--- src/rtl/clock_enable_gen_if.sv ---
// Clock-enable bus: divide-select and hold requests in, per-channel
// enable pulses and divided level out. Clock and reset stay plain ports.
interface clock_enable_gen_if #(
  parameter int CHANNELS = 2
);
  logic [2*CHANNELS-1:0] sel;
  logic [CHANNELS-1:0]   hold;
  logic [CHANNELS-1:0]   ce_p;
  logic [CHANNELS-1:0]   ce_n;
  logic [CHANNELS-1:0]   lvl;

  // Requester side: chooses ratios and suppresses pulses.
  modport master (output sel, hold, input ce_p, ce_n, lvl);
  // Generator side.
  modport slave  (input sel, hold, output ce_p, ce_n, lvl);
endinterface

--- src/rtl/clock_enable_gen.sv ---
// Clock-enable generator: one free-running W-bit counter shared by all
// channels; each channel taps it at a run-time selectable bit to produce
// rising/falling enable pulses and a registered divided level.
module clock_enable_gen #(
  parameter int W        = 3,
  parameter int CHANNELS = 2,
  parameter int SEL_RST  = W - 1
) (
  input  logic               clock,
  input  logic               reset,
  clock_enable_gen_if.slave  bus
);

  localparam logic [1:0] S_MAX = 2'(W - 1);
  localparam logic [1:0] S_RST = 2'(SEL_RST);

  logic [W-1:0]        r_cnt;
  logic [1:0]          r_s [CHANNELS];
  logic [CHANNELS-1:0] r_ce_p;
  logic [CHANNELS-1:0] r_ce_n;
  logic [CHANNELS-1:0] r_lvl;

  logic                w_wrap;
  logic [1:0]          w_s    [CHANNELS];
  logic [W-1:0]        w_mask [CHANNELS];
  logic [CHANNELS-1:0] w_lvl;
  logic [CHANNELS-1:0] w_ce_p;
  logic [CHANNELS-1:0] w_ce_n;

  // Last count of the period: the only point where a new select may load,
  // and where every channel's level is about to return low.
  assign w_wrap = &r_cnt;

  // Free-running master counter; wraps naturally from all-ones to zero.
  // NOTE: sequential state uses non-blocking assignments so every register
  // samples pre-edge values regardless of block order.
  always_ff @(posedge clock or posedge reset) begin
    if (reset) r_cnt <= '0;
    else       r_cnt <= r_cnt + 1'b1;
  end

  // Select registers reload only at the wrap so a new ratio starts on a
  // period boundary with a full low half-period.
  // NOTE: this small array holds control state and must come out of reset
  // with a known ratio, so every entry is reset explicitly.
  always_ff @(posedge clock or posedge reset) begin
    if (reset) begin
      for (int k = 0; k < CHANNELS; k++) r_s[k] <= S_RST;
    end else if (w_wrap) begin
      for (int k = 0; k < CHANNELS; k++) r_s[k] <= bus.sel[2*k +: 2];
    end
  end

  // Clamp each select to the counter width and decode the tap bit, the
  // low-bit mask, and the falling/rising patterns on the counter.
  // NOTE: every output of this block gets a default first so no path can
  // leave a value unassigned and infer a latch.
  always_comb begin
    w_lvl  = '0;
    w_ce_p = '0;
    w_ce_n = '0;
    for (int k = 0; k < CHANNELS; k++) begin
      w_s[k]    = (r_s[k] > S_MAX) ? S_MAX : r_s[k];
      w_mask[k] = '0;
      for (int i = 0; i < W; i++) begin
        if (i <= int'(w_s[k])) w_mask[k][i] = 1'b1;
        if (i == int'(w_s[k])) w_lvl[k]     = r_cnt[i];
      end
      // Falling pattern: all selected bits one. Rising: top bit zero, rest one.
      w_ce_n[k] = ((r_cnt & w_mask[k]) == w_mask[k]);
      w_ce_p[k] = ((r_cnt & w_mask[k]) == (w_mask[k] >> 1));
    end
  end

  // Output registers: level follows the tap, pulses are dropped under hold.
  always_ff @(posedge clock or posedge reset) begin
    if (reset) begin
      r_ce_p <= '0;
      r_ce_n <= '0;
      r_lvl  <= '0;
    end else begin
      r_ce_p <= w_ce_p & ~bus.hold;
      r_ce_n <= w_ce_n & ~bus.hold;
      r_lvl  <= w_lvl;
    end
  end

  assign bus.ce_p = r_ce_p;
  assign bus.ce_n = r_ce_n;
  assign bus.lvl  = r_lvl;

endmodule

--- src/flat_wrapper.sv ---
// flat-port wrapper written by rule: the top's interface ports become plain ports
module clock_enable_gen_flat 
#(
  parameter int W        = 3,
  parameter int CHANNELS = 2,
  parameter int SEL_RST  = W - 1
)
  (clock, reset, bus_sel, bus_hold, bus_ce_p, bus_ce_n, bus_lvl);
  clock_enable_gen_if #(.CHANNELS(CHANNELS)) bus_i ();
  input  logic clock;
  input  logic reset;
  input wire logic [$bits(bus_i.sel)-1:0] bus_sel;
  input wire logic [$bits(bus_i.hold)-1:0] bus_hold;
  output wire logic [$bits(bus_i.ce_p)-1:0] bus_ce_p;
  output wire logic [$bits(bus_i.ce_n)-1:0] bus_ce_n;
  output wire logic [$bits(bus_i.lvl)-1:0] bus_lvl;
  assign bus_i.sel = bus_sel;
  assign bus_i.hold = bus_hold;
  assign bus_ce_p = bus_i.ce_p;
  assign bus_ce_n = bus_i.ce_n;
  assign bus_lvl = bus_i.lvl;
  clock_enable_gen #(.W(W), .CHANNELS(CHANNELS), .SEL_RST(SEL_RST)) u_core (.clock(clock), .reset(reset), .bus(bus_i));
endmodule
--- config.mk ---
export PLATFORM = ihp-sg13g2
export DESIGN_NAME = clock_enable_gen_flat
export DESIGN_NICKNAME = d
export VERILOG_FILES = /design/src/rtl/clock_enable_gen_if.sv /design/src/rtl/clock_enable_gen.sv /design/src/flat_wrapper.sv
export SDC_FILE = /design/constraint.sdc
export NUM_CORES = 1
export LEC_CHECK = 0
export BUFFER_PORTS_ARGS = -buffer_cell sg13g2_buf_2
export CAP_MARGIN = 20
export CORE_AREA = 24 24 87 90
export CTS_CLUSTER_DIAMETER = 40
export CTS_CLUSTER_SIZE = 5
export DETAILED_ROUTE_END_ITERATION = 6
export DIE_AREA = 0 0 111 114
export PLACE_DENSITY = 0.44
export SLEW_MARGIN = 20
export SYNTH_ARGS = -nofsm -noshare
export SYNTH_HDL_FRONTEND = slang
export SYNTH_SLANG_ARGS = --single-unit
--- constraint.sdc ---
create_clock -name clock -period 0.92 [get_ports clock]
set_input_delay 0.092 -clock clock [delete_from_list [all_inputs] [get_ports clock]]
set_output_delay 0.092 -clock clock [all_outputs]
set_load 0.03 [all_outputs]
==> impl_summary.log, run 1 <==
[metrics] outcome: finished clean
[metrics] Max VDD drop: 3.29 mV
[metrics] number of global-route vias before repair: 437
[metrics] slack of the worst reg-to-reg path: 0.14 ns
[metrics] wire length of the first global-routing pass: 2470 µm
[metrics] largest driver fanout on the critical path: 7
[metrics] pin count of the biggest net entering global routing: 9
[metrics] Req. time, crit path: 0.97 ns
[metrics] setup repair after global routing missed its margin: no
[metrics] width of the die: 111 µm
[metrics] WL/cell: 22.2 µm
[metrics] worst r2r src: u_core.r_cnt[2]
[metrics] antenna cell count: 0
[metrics] Filler Cell Count: 264
[metrics] Mapped Cells: 53
[metrics] Internal Dissipation: 862 µW
[metrics] total nets after synthesis: 61
[metrics] portion of total power attributed to sequential cells: 0.770
[metrics] Pre-antenna DRT Iters: 4
[metrics] most used cells in the layout excluding fill and tap cells: sg13g2_buf_2 (16), sg13g2_dfrbpq_1 (13), sg13g2_nor2b_1 (6), sg13g2_a21oi_1 (6)
[metrics] number of distinct library cell variants in the gate-level netlist after synthesis: 18
[metrics] num ports: 14
[metrics] leakage power: 166 nW
[metrics] num rows: 16
[metrics] Pwr Total: 1.01 mW
[metrics] clock transition at the registers of the reported paths: 0.07 ns
[metrics] antenna violations before repair: 0
[metrics] initial standard-cell utilization of the core: 0.281
[metrics] pins over their fanout limit: 0
[metrics] Sw Share: 0.144
[metrics] fraction of final layout cells sized beyond drive strength 1: 0.264
[metrics] net count reported at finish: 81
[metrics] switching power: 145 µW
[metrics] arrival time of the worst setup path: 0.84 ns
[metrics] Max Buffers Root-to-Sink: 2
[metrics] count of clock tree sinks: 13
[metrics] startpoint kind of the worst setup timing path: register
[metrics] Synth-to-Final Area Change: 13.2%
[metrics] wire length on Metal3: 908 µm
[metrics] count of inserted tapcells: 0
[metrics] Metal4 Routed Length: 0 µm
[metrics] CTS Hold Buffers Added: 0
[metrics] insertion delay to the later sink of the worst-skew pair: 0.17 ns
[metrics] CP Cell Sequence: nand3_1 > buf_1 > mux2_1
[metrics] maximum cell stage delay along the critical path: 0.27 ns
[metrics] number of post-CTS setup repair buffers: 0
[metrics] number of DRC violations after detailed routing: 0
[metrics] y dimension of the die: 114 µm
[metrics] slew at the pin with the worst max-slew slack: 0.199 ns
[metrics] syn_area_per_cell: 20.2 µm²
[metrics] CTS buffer count: 3
[metrics] DIE AREA: 12700 µm²
[metrics] crit path to: u_core.r_s[0]
[metrics] Post-Route Hold Slack: 0.0455 ns
[metrics] number of DRC markers after the initial detailed-route iteration: 39
[metrics] half-perimeter wire length after placement: 1280 µm
[metrics] share of power burned in combinational logic: 0.056
[metrics] sort of element at the end of the critical path: register
[metrics] remaining antenna violation count after routing: 0
[metrics] standard cell core area: 3800 µm²
[metrics] total power density per cell area: 832 nW/µm²
[metrics] register area share after synthesis: 0.596
[metrics] routed via count: 396
[metrics] Post-Syn Area: 1070 µm²
[metrics] number of levels the H-tree was split into: 1
[metrics] Resized Gates After CTS: 0
[metrics] number of failing setup endpoints in the final timing report: 0
[metrics] number of cells traversed by the worst register-to-register path: 3
[metrics] summed negative setup slack over all endpoints: 0 ns
[metrics] TritonCTS clock tree: built
[metrics] cell with the largest stage delay on the worst path: sg13g2_dfrbpq_1
[metrics] endpoint of the worst register-to-register path: u_core.r_s[0]
[metrics] YS warnings: 1
[metrics] root buf cell: sg13g2_buf_2
[metrics] overall track demand over capacity in global routing: 0.0193
[metrics] most common library cell in the layout ignoring fill and taps: sg13g2_buf_2
[metrics] Crit. Startpoint: u_core.r_cnt[2]
[metrics] Metal2 WL: 687 µm
[metrics] aggregate routed wire length: 1600 µm
[metrics] Final Cycle Share: 0.850
[metrics] gpl congestion: 0.507
[metrics] proportion of power drawn by the clock network: 0.174
[metrics] Rel. slew slack: 0.920
[metrics] Period minus WS final: 0.782 ns
[metrics] number of pins with negative max-slew slack in the final report: 0
[metrics] total gr overflow: 0
[metrics] total of flip-flops plus latches after synthesis: 13
[metrics] Setup CP Type: register to register
[metrics] Hold Violations, Final: 0
[metrics] average vias per placed instance: 5.50
[metrics] Port-buffer cells: 13
[metrics] final clock skew: 0.00253 ns
[metrics] maximum capacitance violations: 0
[metrics] min-delay worst type: input port to register
[metrics] maximum frequency from static timing analysis: 1280 MHz
worst min-delay path by stage:
stage,start,cells after the start,slack [ns],to
floorplan,bus_hold[0],1,0.15,u_core.bus.ce_p[0]
finish,bus_hold[1],2,0.05,u_core.bus.ce_p[1]
CTS,bus_hold[0],2,0.04,u_core.bus.ce_n[0]
detailed placement,bus_hold[0],2,0.23,u_core.bus.ce_n[0]
global route,bus_hold[1],2,0.03,u_core.bus.ce_p[1]
global placement,bus_hold[1],2,0.23,u_core.bus.ce_p[1]
cell families after synthesis:
group           count (synthesis)  synth area share
compound gates                 12             0.105
xor+xnor                        2            0.0272
buf+inv                         5            0.0679
flops                          13             0.596
mux                             2            0.0340
simple gates                   19             0.170
layout make-up:
type,count,area (µm²),area share
flip-flops and latches,13,637,0.526
inverters,2,10.9,0.00900
clock inverters,1,5.44,0.00450
multi-input cells,35,359,0.297
clock buffers,3,27.2,0.0225
repair buffers,18,171,0.141
stage by stage:
stage,instance area (µm²),utilization,cells,worst slack (ns)
3_3_place_gp,1180,0.310,68,0.141
3_5_place_dp,1180,0.310,68,0.155
2_1_floorplan,1070,-,53,0.268
4_1_cts,1210,0.318,72,0.130
6_report,1210,0.318,72,0.138
5_1_grt,1210,0.318,72,0.0765
layer usage:
metal | track usage | share of wire
Metal2 | 0.0355 | 0.43
Metal4 | 0 | 0
Metal3 | 0.0406 | 0.57
Metal5 | 0 | 0
critical path: cells and delay by family (launching register included):
family                 cells  cell delay [ns]
DFF                        1             0.27
muxes                      1             0.15
buffers and inverters      1             0.14
and+or+nand+nor            1             0.11
cells in the mapped netlist (all sizes together):
master	instances	area, µm²
nand2b	2	18.1
nor2	2	14.5
xor2	1	14.5
buf	3	61.7
a21oi	6	54.4
mux2	2	36.3
o21ai	4	36.3
xnor2	1	14.5
inv	2	10.9
nand2	3	21.8
nor3	4	50.8
nand3b	1	12.7
dfrbpq	13	637
nand3	1	9.07
a22oi	2	21.7
nor2b	6	54.4
power by group through the flow:
stage,Clock (mW),Combinational [mW],Sequential (mW)
finish,0.175,0.0566,0.775
global route,0.207,0.0631,0.775
CTS,0.185,0.0582,0.775
detailed placement,0,0.0581,0.789
global placement,0,0.0581,0.789
floorplan,0,0.0226,0.795
flip-flops by register name (all words and copies together) (netlist names):
name,flops
u_core.bus.ce_n,2
u_core.bus.ce_p,2
u_core.bus.lvl,2
u_core.r_cnt,3
u_core.r_s,4
Note: power is estimated with default switching activity, not from simulation.
==> run 2, diff against run 1 <==
- CTS_CLUSTER_SIZE: 5 -> 8
- REMOVE_ABC_BUFFERS: not set -> 1
- TNS_END_PERCENT: not set -> 5
==> run 2 against run 1 <==
  * Wire length up 6.1%
  * Final area rose by 0.45%
  * Maximum frequency decreased by 0.51%
  * Die area stayed put
  * Count of clock-buffer cells in the layout is the same
  * Global-route usage up 0.16 points
  * Critical path depth up 1
  * Clock power rose by 6%
  * Setup slack got worse by 0.0040 ns
  * Critical endpoint is now u_core.bus.ce_p[0]
  * Highest routed layer unchanged
==> impl_summary.log, run 2 (synthesized netlist as in run 1, its figures left out) <==
[metrics] slew at the pin with the worst max-slew slack: 0.156 ns
[metrics] WL/cell: 23.2 µm
[metrics] antenna violations before repair: 0
[metrics] number of DRC violations after detailed routing: 0
[metrics] setup slack after placement: 0.152 ns
[metrics] CP Cell Sequence: buf_4 > nand3b_1 > nor2b_1 > nor3_2
[metrics] width of the die: 111 µm
[metrics] gpl congestion: 0.494
[metrics] worst r2r src: u_core.r_cnt[0]
[metrics] smallest setup slack after layout: 0.134 ns
[metrics] count of clock tree sinks: 13
[metrics] final clock skew: 0.00368 ns
[metrics] standard cell core area: 3800 µm²
[metrics] top register by number of flip-flops: u_core.r_s
[metrics] Max VDD drop: 4.96 mV
[metrics] Hold Violations, Final: 0
[metrics] Max Buffers Root-to-Sink: 2
[metrics] Resized Gates After CTS: 0
[metrics] Filler Cell Count: 263
[metrics] Port-buffer cells: 13
[metrics] portion of total power attributed to sequential cells: 0.764
[metrics] aggregate routed wire length: 1690 µm
[metrics] Critical Path Stages: 4
[metrics] wire length of the first global-routing pass: 2740 µm
[metrics] largest delay contributor family on the critical path: simple AND/OR/NAND/NOR gates
[metrics] summed negative setup slack over all endpoints: 0 ns
[metrics] number of levels the H-tree was split into: 1
[metrics] TritonCTS clock tree: built
[metrics] maximum frequency from static timing analysis: 1270 MHz
[metrics] y dimension of the die: 114 µm
[metrics] number of pins with negative max-slew slack in the final report: 0
[metrics] initial standard-cell utilization of the core: 0.281
[metrics] pins over their fanout limit: 0
[metrics] arrival time of the worst setup path: 0.84 ns
[metrics] pin count of the biggest net entering global routing: 9
[metrics] total gr overflow: 0
[metrics] number of cells traversed by the worst register-to-register path: 4
[metrics] Pre-antenna DRT Iters: 2
[metrics] cell with the largest stage delay on the worst path: sg13g2_dfrbpq_1
[metrics] DIE AREA: 12700 µm²
[metrics] fraction of final layout cells sized beyond drive strength 1: 0.274
[metrics] leakage power: 165 nW
[metrics] count of inserted tapcells: 0
[metrics] average vias per placed instance: 5.41
[metrics] endpoint of the worst register-to-register path: u_core.bus.ce_p[0]
[metrics] top flop regs: u_core.r_s x4, u_core.r_cnt x3
[metrics] max FFs per register: 4
[metrics] Sw Share: 0.153
[metrics] Crit. Startpoint: u_core.r_cnt[0]
[metrics] proportion of power drawn by the clock network: 0.183
[metrics] overall track demand over capacity in global routing: 0.0209
[metrics] remaining antenna violation count after routing: 0
[metrics] Setup CP Type: register to register
[metrics] half-perimeter wire length after placement: 1320 µm
[metrics] num ports: 14
[metrics] multi-input gate area in the final layout: 359 µm²
[metrics] outcome: finished clean
[metrics] maximum capacitance violations: 0
[metrics] insertion delay to the later sink of the worst-skew pair: 0.17 ns
[metrics] antenna cell count: 0
[metrics] hold path cells: 2
[metrics] min-delay worst type: input port to register
[metrics] Period minus WS final: 0.786 ns
[metrics] slack of the worst reg-to-reg path: 0.13 ns
[metrics] Synth-to-Final Area Change: 13.8%
[metrics] startpoint kind of the worst setup timing path: register
[metrics] net count reported at finish: 82
[metrics] clock transition at the registers of the reported paths: 0.08 ns
[metrics] maximum cell stage delay along the critical path: 0.24 ns
[metrics] number of failing setup endpoints in the final timing report: 0
[metrics] CTS buffer count: 3
[metrics] number of global-route vias before repair: 446
[metrics] most used cells in the layout excluding fill and tap cells: sg13g2_buf_2 (16), sg13g2_dfrbpq_1 (13), sg13g2_nor2b_1 (6), sg13g2_a21oi_1 (6)
[metrics] HP Start: bus_hold[0]
[metrics] sort of element at the end of the critical path: register
[metrics] number of DRC markers after the initial detailed-route iteration: 64
[metrics] worst min-delay path endpoint: u_core.bus.ce_n[0]
[metrics] CTS Hold Buffers Added: 0
[metrics] Internal Dissipation: 859 µW
[metrics] total power density per cell area: 834 nW/µm²
[metrics] Req. time, crit path: 0.97 ns
[metrics] switching power: 155 µW
[metrics] Storage cell area: 637 µm²
[metrics] routed via count: 395
[metrics] largest driver fanout on the critical path: 8
[metrics] most common library cell in the layout ignoring fill and taps: sg13g2_buf_2
[metrics] Final Cycle Share: 0.855
[metrics] number of post-CTS setup repair buffers: 0
[metrics] root buf cell: sg13g2_buf_2
[metrics] num rows: 16
[metrics] share of power burned in combinational logic: 0.054
[metrics] CP bufs+invs: 1
[metrics] Rel. slew slack: 0.938
[metrics] setup repair after global routing missed its margin: no
-- run 2: changes by cell type in the layout (fill, tap and decap cells not counted), sizes merged --
cell / previous run / this run
buf: 21 / 22
-- run 2: how the worst max path moves through the flow --
stage | to | slack, ns
3_3_place_gp | u_core.bus.ce_p[0] | 0.13
2_1_floorplan | u_core.r_s[2] | 0.14
3_5_place_dp | u_core.bus.ce_p[0] | 0.15
4_1_cts | u_core.bus.ce_p[0] | 0.12
5_1_grt | u_core.bus.ce_p[0] | 0.08
6_report | u_core.bus.ce_p[0] | 0.13
-- run 2: cell type report --
class / instances / share of cell area
inverter: 2 / 0.00896
timing repair buffer: 19 / 0.145
clock buffer: 3 / 0.0224
clock inverter: 1 / 0.00448
multi-input combinational: 35 / 0.296
sequential: 13 / 0.524
-- run 2: per-stage QoR --
step	power (mW)	hold slack, ns	std cells	cell area [µm²]	utilization
4_1_cts	1.02	0.0269	73	1220	0.320
3_3_place_gp	0.845	0.229	69	1180	0.311
6_report	1.01	0.0361	73	1220	0.320
5_1_grt	1.05	0.0119	73	1220	0.320
2_1_floorplan	0.817	0.148	50	1010	-
3_5_place_dp	0.844	0.226	69	1180	0.311
-- run 2: power groups by stage --
stage | clock network [mW] | logic (mW) | registers (mW)
after floorplan | 0 | 0.0226 | 0.795
after global placement | 0 | 0.0559 | 0.789
after detailed placement | 0 | 0.0553 | 0.789
after CTS | 0.195 | 0.0558 | 0.774
after global routing | 0.217 | 0.0605 | 0.774
final | 0.185 | 0.0543 | 0.775
-- run 2: layer usage --
metal | wire [µm] | vias to the layer above | GRT usage | part of all wire
Metal5 | 0 | - | 0 | 0
Metal4 | 0 | 0 | 0 | 0
Metal3 | 891 | 0 | 0.0381 | 0.53
Metal2 | 803 | 167 | 0.0463 | 0.47
Metal1 | - | 228 | - | -
==> run 3, diff against run 2 <==
- HOLD_SLACK_MARGIN: not set -> 0.15
==> run 3 against run 2 <==
  * Non-clock buffer count up 6
  * Critical endpoint unchanged
  * Wire length up 1.5%
  * Global-route usage increased by 0.058 points
  * Count of clock-buffer cells in the layout did not move
  * Critical path type unchanged
  * Worst hold slack better by 0.20 ns
  * Utilization is 2.6 points higher
  * Die area is the same
  * Setup slack barely moved
==> impl_summary.log, run 3 (synthesized netlist as in run 1, its figures left out) <==
[metrics] final clock skew: 0.00351 ns
[metrics] wire length of the first global-routing pass: 2840 µm
[metrics] Setup CP Type: register to register
[metrics] number of levels the H-tree was split into: 1
[metrics] cell with the largest stage delay on the worst path: sg13g2_dfrbpq_1
[metrics] number of post-CTS setup repair buffers: 0
[metrics] antenna cell count: 0
[metrics] antenna violations before repair: 0
[metrics] DIE AREA: 12700 µm²
[metrics] setup repair after global routing missed its margin: no
[metrics] number of pins with negative max-slew slack in the final report: 0
[metrics] largest delay contributor family on the critical path: simple AND/OR/NAND/NOR gates
[metrics] CTS buffer count: 3
[metrics] summed negative setup slack over all endpoints: 0 ns
[metrics] top flop regs: u_core.r_s x4, u_core.r_cnt x3
[metrics] total power density per cell area: 784 nW/µm²
[metrics] maximum capacitance violations: 0
[metrics] number of DRC markers after the initial detailed-route iteration: 55
[metrics] average vias per placed instance: 5.25
[metrics] Port-buffer cells: 13
[metrics] remaining antenna violation count after routing: 0
[metrics] pin count of the biggest net entering global routing: 9
[metrics] Max VDD drop: 3.75 mV
[metrics] standard cell core area: 3800 µm²
[metrics] Max Buffers Root-to-Sink: 2
[metrics] half-perimeter wire length after placement: 1320 µm
[metrics] number of failing setup endpoints in the final timing report: 0
[metrics] Req. time, crit path: 0.97 ns
[metrics] num rows: 16
[metrics] aggregate routed wire length: 1720 µm
[metrics] pins over their fanout limit: 0
[metrics] WL/cell: 21.8 µm
[metrics] maximum cell stage delay along the critical path: 0.24 ns
[metrics] total gr overflow: 0
[metrics] max FFs per register: 4
[metrics] smallest setup slack after layout: 0.134 ns
[metrics] Final Instance Count excl. Fillers: 79
[metrics] CP bufs+invs: 1
[metrics] number of DRC violations after detailed routing: 0
[metrics] CP Cell Sequence: buf_4 > nand3b_1 > nor2b_1 > nor3_2
[metrics] number of global-route vias before repair: 470
[metrics] Pre-antenna DRT Iters: 2
[metrics] routed via count: 415
[metrics] insertion delay to the later sink of the worst-skew pair: 0.17 ns
[metrics] net count reported at finish: 88
[metrics] slew at the pin with the worst max-slew slack: 0.159 ns
[metrics] fraction of final layout cells sized beyond drive strength 1: 0.253
[metrics] leakage power: 161 nW
[metrics] clock transition at the registers of the reported paths: 0.08 ns
[metrics] count of inserted tapcells: 0
[metrics] TritonCTS clock tree: built
[metrics] initial standard-cell utilization of the core: 0.281
[metrics] slack of the worst reg-to-reg path: 0.13 ns
[metrics] outcome: finished clean
[metrics] count of clock tree sinks: 13
[metrics] number of cells traversed by the worst register-to-register path: 4
[metrics] Filler Cell Count: 259
[metrics] largest driver fanout on the critical path: 8
[metrics] y dimension of the die: 114 µm
[metrics] Synth-to-Final Area Change: 22.9%
[metrics] startpoint kind of the worst setup timing path: register
[metrics] most common library cell in the layout ignoring fill and taps: sg13g2_buf_2
[metrics] arrival time of the worst setup path: 0.84 ns
[metrics] top register by number of flip-flops: u_core.r_s
[metrics] Final Cycle Share: 0.854
[metrics] Period minus WS final: 0.786 ns
[metrics] maximum frequency from static timing analysis: 1270 MHz
[metrics] gpl congestion: 0.494
[metrics] min-delay worst type: input port to asynchronous set/reset pin
[metrics] Critical Path Stages: 4
[metrics] number of instances in the placed design: 69
[metrics] Rel. slew slack: 0.937
[metrics] width of the die: 111 µm
[metrics] num ports: 14
[metrics] overall track demand over capacity in global routing: 0.0214
[metrics] Hold Violations, Final: 0
[metrics] setup slack after placement: 0.152 ns
[metrics] root buf cell: sg13g2_buf_2
[metrics] sort of element at the end of the critical path: register
[metrics] most used cells in the layout excluding fill and tap cells: sg13g2_buf_2 (16), sg13g2_dfrbpq_1 (13), sg13g2_nor2b_1 (6), sg13g2_a21oi_1 (6), sg13g2_dlygate4sd3_1 (6)
==> run 3: what timing repair did <==
item                      in CTS  in global routing
hold endpoints to repair       8                  0
gates resized for setup        0                  0
hold buffers                   6                  0
==> run 3: area by class of cell <==
class                      count  area (µm²)  area share
sequential                    13         637       0.485
multi-input combinational     35         359       0.273
timing repair buffer          25         274       0.209
clock buffer                   3        27.2      0.0207
inverter                       2        10.9     0.00829
clock inverter                 1        5.44     0.00414
==> run 3: metrics by stage <==
step                instance area [µm²]  power (mW)  hold slack, ns  utilization
floorplan                          1010       0.817           0.148            -
global placement                   1180       0.845           0.229        0.311
detailed placement                 1180       0.844           0.226        0.311
CTS                                1310        1.04           0.224        0.345
global route                       1310        1.07           0.225        0.345
finish                             1310        1.03           0.235        0.345
==> run 3: worst paths after layout <==
| kind | endpoint | from |
|---|---|---|
| setup / recovery | u_core.bus.ce_p[0] | u_core.r_cnt[0] |
| hold / removal | u_core.r_s[1] | reset |
| setup reg to reg | u_core.bus.ce_p[0] | u_core.r_cnt[0] |
| hold reg to reg | u_core.r_cnt[2] | u_core.r_cnt[2] |
| max in group asynchronous | u_core.bus.ce_p[0] | reset |
| min in group clock | u_core.r_cnt[2] | u_core.r_cnt[2] |
==> run 3: routing by layer <==
| metal | routed length, µm | vias up | share of wire | GRT usage |
|---|---|---|---|---|
| Metal5 | 0 | - | 0 | 0 |
| Metal4 | 0 | 0 | 0 | 0 |
| Metal3 | 887 | 0 | 0.52 | 0.0386 |
| Metal2 | 832 | 175 | 0.48 | 0.0482 |
| Metal1 | - | 240 | - | - |
==> run 3: power by group <==
group,total [mW],internal [mW],switching [mW]
combinational,0.0696,0.0383,0.0314
sequential,0.774,0.765,0.00907
clock,0.185,0.0689,0.116
==> run 3: worst reg2reg max path, stage by stage (launching register included) <==
cell and delay [ns]:
sg13g2_dfrbpq_1 0.24, sg13g2_buf_4 0.14, sg13g2_nand3b_1 0.11, sg13g2_nor2b_1 0.10, sg13g2_nor3_2 0.08
